**config.mk**
```make
export PLATFORM = ihp-sg13g2
export DESIGN_NAME = port_ctrl
export DESIGN_NICKNAME = d
export VERILOG_FILES = /design/src/rtl/types_pkg.sv /design/src/rtl/port_prio_pick.sv /design/src/rtl/port_ctrl.sv
export SDC_FILE = /design/constraint.sdc
export NUM_CORES = 1
export LEC_CHECK = 0
export BUFFER_PORTS_ARGS = -buffer_cell sg13g2_buf_2
export CAP_MARGIN = 20
export CORE_ASPECT_RATIO = 0.5
export CORE_MARGIN = 17
export CORE_UTILIZATION = 53
export CTS_BUF_LIST = sg13g2_buf_16
export CTS_CLUSTER_DIAMETER = 150
export DETAILED_ROUTE_END_ITERATION = 6
export PLACE_DENSITY = 0.82
export SLEW_MARGIN = 20
export SYNTH_ARGS = -nofsm -noshare
export SYNTH_HDL_FRONTEND = slang
export SYNTH_SLANG_ARGS = --single-unit
```
**constraint.sdc**
```tcl
create_clock -name CLK -period 1.4 [get_ports CLK]
set_input_delay 0.28 -clock CLK [delete_from_list [all_inputs] [get_ports CLK]]
set_output_delay 0.28 -clock CLK [all_outputs]
set_load 0.005 [all_outputs]
```
**src/rtl/types_pkg.sv**
```systemverilog
// Shared types for the TIS-100 node: word, port selects, directions, port_ctrl states.
package types_pkg;

  localparam int unsigned WORD_W = 11;
  localparam int unsigned NDIR   = 4;

  typedef logic signed [WORD_W-1:0] word_t;
  typedef logic [1:0]               dir_t;

  typedef enum logic [2:0] {
    P_NIL, P_ACC, P_UP, P_DOWN, P_LEFT, P_RIGHT, P_ANY, P_LAST
  } port_t;

  localparam dir_t D_UP    = 2'd0;
  localparam dir_t D_DOWN  = 2'd1;
  localparam dir_t D_LEFT  = 2'd2;
  localparam dir_t D_RIGHT = 2'd3;

  // ANY priority / rotation order; element 0 is offered first
  localparam logic [NDIR-1:0][1:0] ANY_ORDER = {D_DOWN, D_UP, D_RIGHT, D_LEFT};

  typedef enum logic [1:0] {
    ST_IDLE, ST_RX_WAIT, ST_TX_WAIT, ST_DONE
  } pctl_state_t;

  function automatic logic [NDIR-1:0] dir_onehot(input dir_t d);
    return NDIR'(1) << d;
  endfunction

  // Zero mask means the port has no neighbor traffic (NIL, ACC, unresolved LAST)
  function automatic logic [NDIR-1:0] port_mask(input port_t p, input logic last_vld,
                                                input dir_t last_dir);
    case (p)
      P_UP:    return dir_onehot(D_UP);
      P_DOWN:  return dir_onehot(D_DOWN);
      P_LEFT:  return dir_onehot(D_LEFT);
      P_RIGHT: return dir_onehot(D_RIGHT);
      P_ANY:   return '1;
      P_LAST:  return last_vld ? dir_onehot(last_dir) : '0;
      default: return '0;
    endcase
  endfunction

  function automatic dir_t port_dir(input port_t p, input dir_t last_dir);
    case (p)
      P_UP:    return D_UP;
      P_DOWN:  return D_DOWN;
      P_LEFT:  return D_LEFT;
      P_RIGHT: return D_RIGHT;
      default: return last_dir;
    endcase
  endfunction

endpackage

```
**src/rtl/port_prio_pick.sv**
```systemverilog
// Fixed-priority pick LEFT > RIGHT > UP > DOWN: one-hot grant plus winning index.
module port_prio_pick
  import types_pkg::*;
(
  input  logic [NDIR-1:0] req,
  output logic [NDIR-1:0] gnt,
  output dir_t            idx,
  output logic            any
);

  always_comb begin
    gnt = '0;
    idx = D_LEFT;
    any = 1'b1;
    if (req[D_LEFT]) begin
      idx = D_LEFT;
    end else if (req[D_RIGHT]) begin
      idx = D_RIGHT;
    end else if (req[D_UP]) begin
      idx = D_UP;
    end else if (req[D_DOWN]) begin
      idx = D_DOWN;
    end else begin
      any = 1'b0;
    end
    if (any) gnt = dir_onehot(idx);
  end

endmodule

```
**src/rtl/port_ctrl.sv**
```systemverilog
// Neighbor-port sequencer: runs rx/tx valid/ready handshakes, resolves ANY/LAST, stalls PC.
module port_ctrl
  import types_pkg::*;
(
  input  logic                   CLK,
  input  logic                   nRST,
  input  logic                   rx,
  input  port_t                  rx_port,
  input  logic                   tx,
  input  port_t                  tx_port,
  input  word_t                  tx_data,
  output word_t                  rx_data,
  output logic                   rx_complete,
  output logic                   tx_complete,
  output logic                   pc_stall,
  output logic [NDIR-1:0]        out_valid,
  output word_t                  out_data,
  input  logic [NDIR-1:0]        out_ready,
  input  logic [NDIR-1:0]        in_valid,
  input  logic [NDIR*WORD_W-1:0] in_data,
  output logic [NDIR-1:0]        in_ready
);

  pctl_state_t     state_q, state_d;
  logic            rx_pend_q, rx_pend_d, tx_pend_q, tx_pend_d, tx_live_q, tx_live_d;
  logic            tx_any_q, tx_any_d, last_vld_q, last_vld_d;
  logic            rx_cmp_q, rx_cmp_d, tx_cmp_q, tx_cmp_d;
  logic [NDIR-1:0] rx_mask_q, rx_mask_d, out_valid_q, out_valid_d;
  dir_t            tx_dir_q, tx_dir_d, last_dir_q, last_dir_d, rot_q, rot_d;
  word_t           out_data_q, out_data_d, rx_data_q, rx_data_d;

  logic [NDIR-1:0] rx_req_mask, tx_req_mask, pick_gnt;
  dir_t            pick_idx;
  logic            pick_any;
  word_t           in_word;

  assign rx_req_mask = port_mask(rx_port, last_vld_q, last_dir_q);
  assign tx_req_mask = port_mask(tx_port, last_vld_q, last_dir_q);
  assign in_word     = word_t'(in_data[WORD_W*32'(pick_idx) +: WORD_W]);

  port_prio_pick u_pick (
    .req (rx_mask_q & in_valid),
    .gnt (pick_gnt),
    .idx (pick_idx),
    .any (pick_any)
  );

  assign in_ready    = (state_q == ST_RX_WAIT) ? pick_gnt : '0;
  assign pc_stall    = ((state_q == ST_IDLE) && (rx || tx)) ||
                       (state_q == ST_RX_WAIT) || (state_q == ST_TX_WAIT);
  assign rx_data     = rx_data_q;
  assign rx_complete = rx_cmp_q;
  assign tx_complete = tx_cmp_q;
  assign out_valid   = out_valid_q;
  assign out_data    = out_data_q;

  always_comb begin
    state_d     = state_q;
    rx_pend_d   = rx_pend_q;
    tx_pend_d   = tx_pend_q;
    tx_live_d   = tx_live_q;
    tx_any_d    = tx_any_q;
    tx_dir_d    = tx_dir_q;
    rx_mask_d   = rx_mask_q;
    rot_d       = rot_q;
    out_valid_d = out_valid_q;
    out_data_d  = out_data_q;
    rx_data_d   = rx_data_q;
    last_vld_d  = last_vld_q;
    last_dir_d  = last_dir_q;
    rx_cmp_d    = 1'b0;
    tx_cmp_d    = 1'b0;

    case (state_q)
      ST_IDLE: begin
        if (rx || tx) begin
          rx_pend_d = rx;
          tx_pend_d = tx;
          rx_mask_d = rx ? rx_req_mask : '0;
          tx_live_d = tx && (tx_req_mask != '0);
          tx_any_d  = (tx_port == P_ANY);
          tx_dir_d  = port_dir(tx_port, last_dir_q);
          rot_d     = '0;
          if (rx && (rx_req_mask != '0)) begin
            state_d = ST_RX_WAIT;
          end else begin
            if (rx) rx_data_d = '0;
            if (tx_live_d) begin
              // A null source (MOV NIL,dst) sends zero, never tx_data
              state_d     = ST_TX_WAIT;
              out_data_d  = rx ? '0 : tx_data;
              out_valid_d = tx_any_d ? dir_onehot(ANY_ORDER[0]) : dir_onehot(tx_dir_d);
            end else begin
              state_d  = ST_DONE;
              rx_cmp_d = rx;
              tx_cmp_d = tx;
            end
          end
        end
      end

      ST_RX_WAIT: begin
        if (pick_any) begin
          rx_data_d = in_word;
          if (rx_mask_q == '1) begin
            last_vld_d = 1'b1;
            last_dir_d = pick_idx;
          end
          if (tx_live_q) begin
            state_d     = ST_TX_WAIT;
            out_data_d  = in_word;
            out_valid_d = tx_any_q ? dir_onehot(ANY_ORDER[0]) : dir_onehot(tx_dir_q);
          end else begin
            state_d  = ST_DONE;
            rx_cmp_d = rx_pend_q;
            tx_cmp_d = tx_pend_q;
          end
        end
      end

      ST_TX_WAIT: begin
        if ((out_valid_q & out_ready) != '0) begin
          state_d     = ST_DONE;
          out_valid_d = '0;
          rx_cmp_d    = rx_pend_q;
          tx_cmp_d    = tx_pend_q;
          if (tx_any_q) begin
            last_vld_d = 1'b1;
            last_dir_d = ANY_ORDER[rot_q];
          end
        end else if (tx_any_q) begin
          // Withdraw and move the single offer on, so only one neighbor can ever take it
          rot_d       = rot_q + 2'd1;
          out_valid_d = dir_onehot(ANY_ORDER[rot_d]);
        end
      end

      ST_DONE: state_d = ST_IDLE;

      default: state_d = ST_IDLE;
    endcase
  end

  always_ff @(posedge CLK or negedge nRST) begin
    if (!nRST) begin
      state_q     <= ST_IDLE;
      rx_pend_q   <= 1'b0;
      tx_pend_q   <= 1'b0;
      tx_live_q   <= 1'b0;
      tx_any_q    <= 1'b0;
      tx_dir_q    <= D_UP;
      rx_mask_q   <= '0;
      rot_q       <= '0;
      out_valid_q <= '0;
      out_data_q  <= '0;
      rx_data_q   <= '0;
      last_vld_q  <= 1'b0;
      last_dir_q  <= D_UP;
      rx_cmp_q    <= 1'b0;
      tx_cmp_q    <= 1'b0;
    end else begin
      state_q     <= state_d;
      rx_pend_q   <= rx_pend_d;
      tx_pend_q   <= tx_pend_d;
      tx_live_q   <= tx_live_d;
      tx_any_q    <= tx_any_d;
      tx_dir_q    <= tx_dir_d;
      rx_mask_q   <= rx_mask_d;
      rot_q       <= rot_d;
      out_valid_q <= out_valid_d;
      out_data_q  <= out_data_d;
      rx_data_q   <= rx_data_d;
      last_vld_q  <= last_vld_d;
      last_dir_q  <= last_dir_d;
      rx_cmp_q    <= rx_cmp_d;
      tx_cmp_q    <= tx_cmp_d;
    end
  end

endmodule

```
==> results.md <==
STA:
- Final hold analysis gives a worst-case slack of 299.8 ps.
- The number of max-fanout violations in the final report was 0.
- The setup-violating endpoint count in the final report is 0.
- The worst clock skew is 2.628 ps.
- The post-layout worst setup margin is 68.55 ps.
- The total negative slack is 0 ps.
- Setup repair after global routing could not meet its margin everywhere.
- The worst pin sits at a relative slew slack of 0.8908.
- For the pin with the worst max-slew slack, the measured transition is 273.9 ps.
- The final count of hold timing violations is 0.
- The final count of pins violating max slew is 0.
- Based on the critical path, the design can be clocked at up to 0.7511 GHz.
- The final period utilization is 0.9510.
- The time the worst path needs with I/O delays and setup is 1331 ps.

Global route:
- The number of antenna violations at the first check in global routing was 0.
- The global-route wire length before repair is 21.89 mm.
- The number of global-route vias before repair is 3446.
- The global-route total usage across every layer is 0.1002.
- Entering global routing, the biggest net connects 9 pins.
- Summed over all layers, the global routing overflow is 0.

Route:
- The first routing iteration left 360 violations.
- In the routed layout, each cell is associated on average with a via count of 6.275.
- The routed length per placed instance is 24.71 µm.
- The detailed router put a total of 7.080 mm of wire on Metal2.
- The detail route stage leaves a number of antenna-violating nets equal to 0.
- The length of routed Metal4 wiring is 671 µm.
- After detailed routing, the number of remaining DRC violations is 0.
- The number of iterations in the first detailed-routing pass is 4.
- The Metal3 routed wirelength is 6.122 mm.
- The via count of the routed design is 3533.
- Summed over all layers, the routed wires come to 13.91 mm.

Logic synthesis:
- The count of mapped cells out of synthesis is 402.
- Of the post-synthesis cell area, the dominant cell type holds 0.4003.
- The proportion of synthesized chip area in sequential cells is 0.4003.
- When the netlist entered floorplanning its net count stood at 475.
- For this run, the number of Yosys warnings is 1.
- The library cell occupying the most area in the post-synthesis netlist is dfrbpq_1.
- The mapped netlist covers 5509 µm².
- In this run the mean area of a mapped cell was 13.70 µm².
- The count of cell types in the netlist is 28.
- After synthesis the netlist holds a flip-flop and latch count of 45.
- By area the synthesized netlist is led by dfrbpq_1, o21ai_1, a21oi_1, a22oi_1, nand2_1.

Setup path:
- At the worst endpoint, the arrival time is 1360 ps.
- In this run the worst path has a maximum fanout of 6.
- STA classifies the critical path startpoint as a register.
- The capturing element type of the critical path is a register.
- For the worst setup path, the data required time is 1430 ps.
- The worst setup path is of the register to register kind.

Floorplan:
- The height of the die is 106.1 µm.
- The boundary pin count is 106.
- The overall die area is 18900 µm².
- For this configuration, the core starts out at a cell density of 0.5641.
- The placeable core region is 9765 µm².
- The count of inserted tapcells is 0.
- The die extent in x is 178.2 µm.
- The number of rows created at floorplan is 18.

Layout:
- The count of nets after finishing is 635.
- The signed area change from the synthesized netlist to the final layout is 31.36%.
- The finished cells cover 7236 µm².
- For this run, the share of the core covered by cells in the final layout is 0.7410.
- 0 antenna diodes ended up in the layout.
- The number of non-filler instances in the completed layout is 563.
- In the final layout, the share of cells above drive strength 1 is 0.2380.

Placed design:
- The placed standard-cell area is 6753 µm².
- During placement, the flow inserted port buffers numbering 105.
- The detailed placer's ending HPWL is 11.23 mm.
- The setup slack at placement is -23.47 ps.
- After detailed placement, the design holds a cell count of 544.
- The routability congestion estimate is 0.5094.

Clock network:
- The clock root buffer master is buf_16.
- The H-tree level count is 3.
- In this run, post-CTS hold repair placed 0 buffers.
- TritonCTS built the clock tree.
- Clock latency on the worst-skew pair, taken at its later pin, is 160 ps.
- The number of clock sinks seen by CTS is 45.
- The maximum buffer depth of the clock tree is 2.
- The clock-pin slew of the registers on the worst-case setup and hold paths is 20 ps.
- In this run, CTS created clock tree buffers numbering 9.

Power:
- For this design the ratio of total power to cell area is 962.3 nW/µm².
- VDD sags by at most 0.01364 V.
- The total design power is 6.963 mW.
- The leakage power of the design is 202.1 nW.

Status:
- The run finished with clean final reports.

Worst hold path:
- The tightest min-delay check is of the register to register type.

Job:
- The number of max-cap violations is 0.
[cells in the final DEF (no fill, tap or decap), types with 11 or more instances in the layout]
cell type,synthesis,routed
buf_2,4,118
nand3_1,22,22
buf_1,19,52
and3_1,13,13
a22oi_1,28,28
dfrbpq_1,45,45
nand2_1,40,40
nor4_1,11,11
o21ai_1,43,43
a21oi_1,34,34
nand3b_1,15,15
nor3_1,19,19
inv_1,40,43
[cells by family (layout without fill, tap and decap cells)]
| family | after synthesis | count (layout) | synth area share |
|---|---|---|---|
| mux | 7 | 7 | 0.02306 |
| buf+inv | 64 | 225 | 0.07544 |
| simple gates | 168 | 168 | 0.2883 |
| compound gates | 117 | 117 | 0.2103 |
| flops | 45 | 45 | 0.4003 |
| xor+xnor | 1 | 1 | 0.002636 |
[final cells by class]
type | instances | area (µm²)
Inverter | 40 | 217.7
Clock buffer | 9 | 408.2
Timing Repair Buffer | 173 | 1501
Multi-Input combinational cell | 293 | 2889
Fill cell | 485 | 2529
Sequential cell | 45 | 2205
Clock inverter | 3 | 16.33
[cell usage after synthesis (all sizes together)]
| cell | n |
|---|---|
| nand3 | 22 |
| a22oi | 28 |
| xnor2 | 1 |
| nor2 | 10 |
| nand3b | 15 |
| inv | 40 |
| o21ai | 43 |
| nand2 | 41 |
| nor3 | 19 |
| a21o | 10 |
| buf | 24 |
| a221oi | 2 |
| nand2b | 7 |
| nor2b | 7 |
| nand4 | 7 |
| mux2 | 7 |
| and2 | 10 |
| nor4 | 11 |
| dfrbpq | 45 |
| or3 | 2 |
| and3 | 14 |
| or2 | 3 |
| a21oi | 34 |
[power by group]
part	switching [mW]	internal, mW	total [mW]
sequential	0.278	2.60	2.88
combinational	1.49	1.27	2.76
clock	0.388	0.939	1.33
[path summary, 6_finish.rpt]
path                                            to  depth (start not counted)                   start  slack [ps]
setup reg to reg           out_data[6]$_DFFE_PN0P_                          8  state_q[0]$_DFFE_PN0P_          70
hold reg to reg             rx_data[0]$_DFFE_PN0P_                          2  rx_data[0]$_DFFE_PN0P_         300
setup / recovery           out_data[6]$_DFFE_PN0P_                          8  state_q[0]$_DFFE_PN0P_          70
max in group asynchronous     tx_any_q$_DFFE_PN0P_                          3                    nRST         610
min in group asynchronous   rx_data[1]$_DFFE_PN0P_                          1                    nRST         350
hold / removal              rx_data[0]$_DFFE_PN0P_                          2  rx_data[0]$_DFFE_PN0P_         300
[state kept, by name (all words and copies together) (netlist names)]
name and count:
rx_data 11, rot_q 2, rx_pend_q 1, tx_complete 1
tx_pend_q 1, out_data 11, state_q 2, tx_dir_q 2
rx_complete 1, last_dir_q 2, out_valid 4, tx_live_q 1
last_vld_q 1, tx_any_q 1, rx_mask_q 4
[repair_timing]
action                     in CTS  in global routing
pin swaps                       1                  1
setup endpoints to repair       2                  6
hold endpoints to repair        0                  0
gates cloned                    0                  0
gates resized for setup         0                  3
setup buffers                   3                  4
[layer usage]
| layer | vias up | GRT usage | share of wire |
|---|---|---|---|
| Metal5 | - | 0 | 0.0025 |
| Metal4 | 7 | 0.003975 | 0.048 |
| Metal3 | 142 | 0.1540 | 0.44 |
| Metal2 | 1601 | 0.2566 | 0.51 |
| Metal1 | 1783 | - | - |
[critical path, stage by stage (launching register included)]
cell and delay [ps]:
dfrbpq_1 230, nor2b_2 120, buf_1 70, nand4_1 60, nand2b_1 170, buf_2 150, buf_1 90, nor4_1 210
a22oi_1 90
Note: power is estimated with default switching activity, not from simulation.
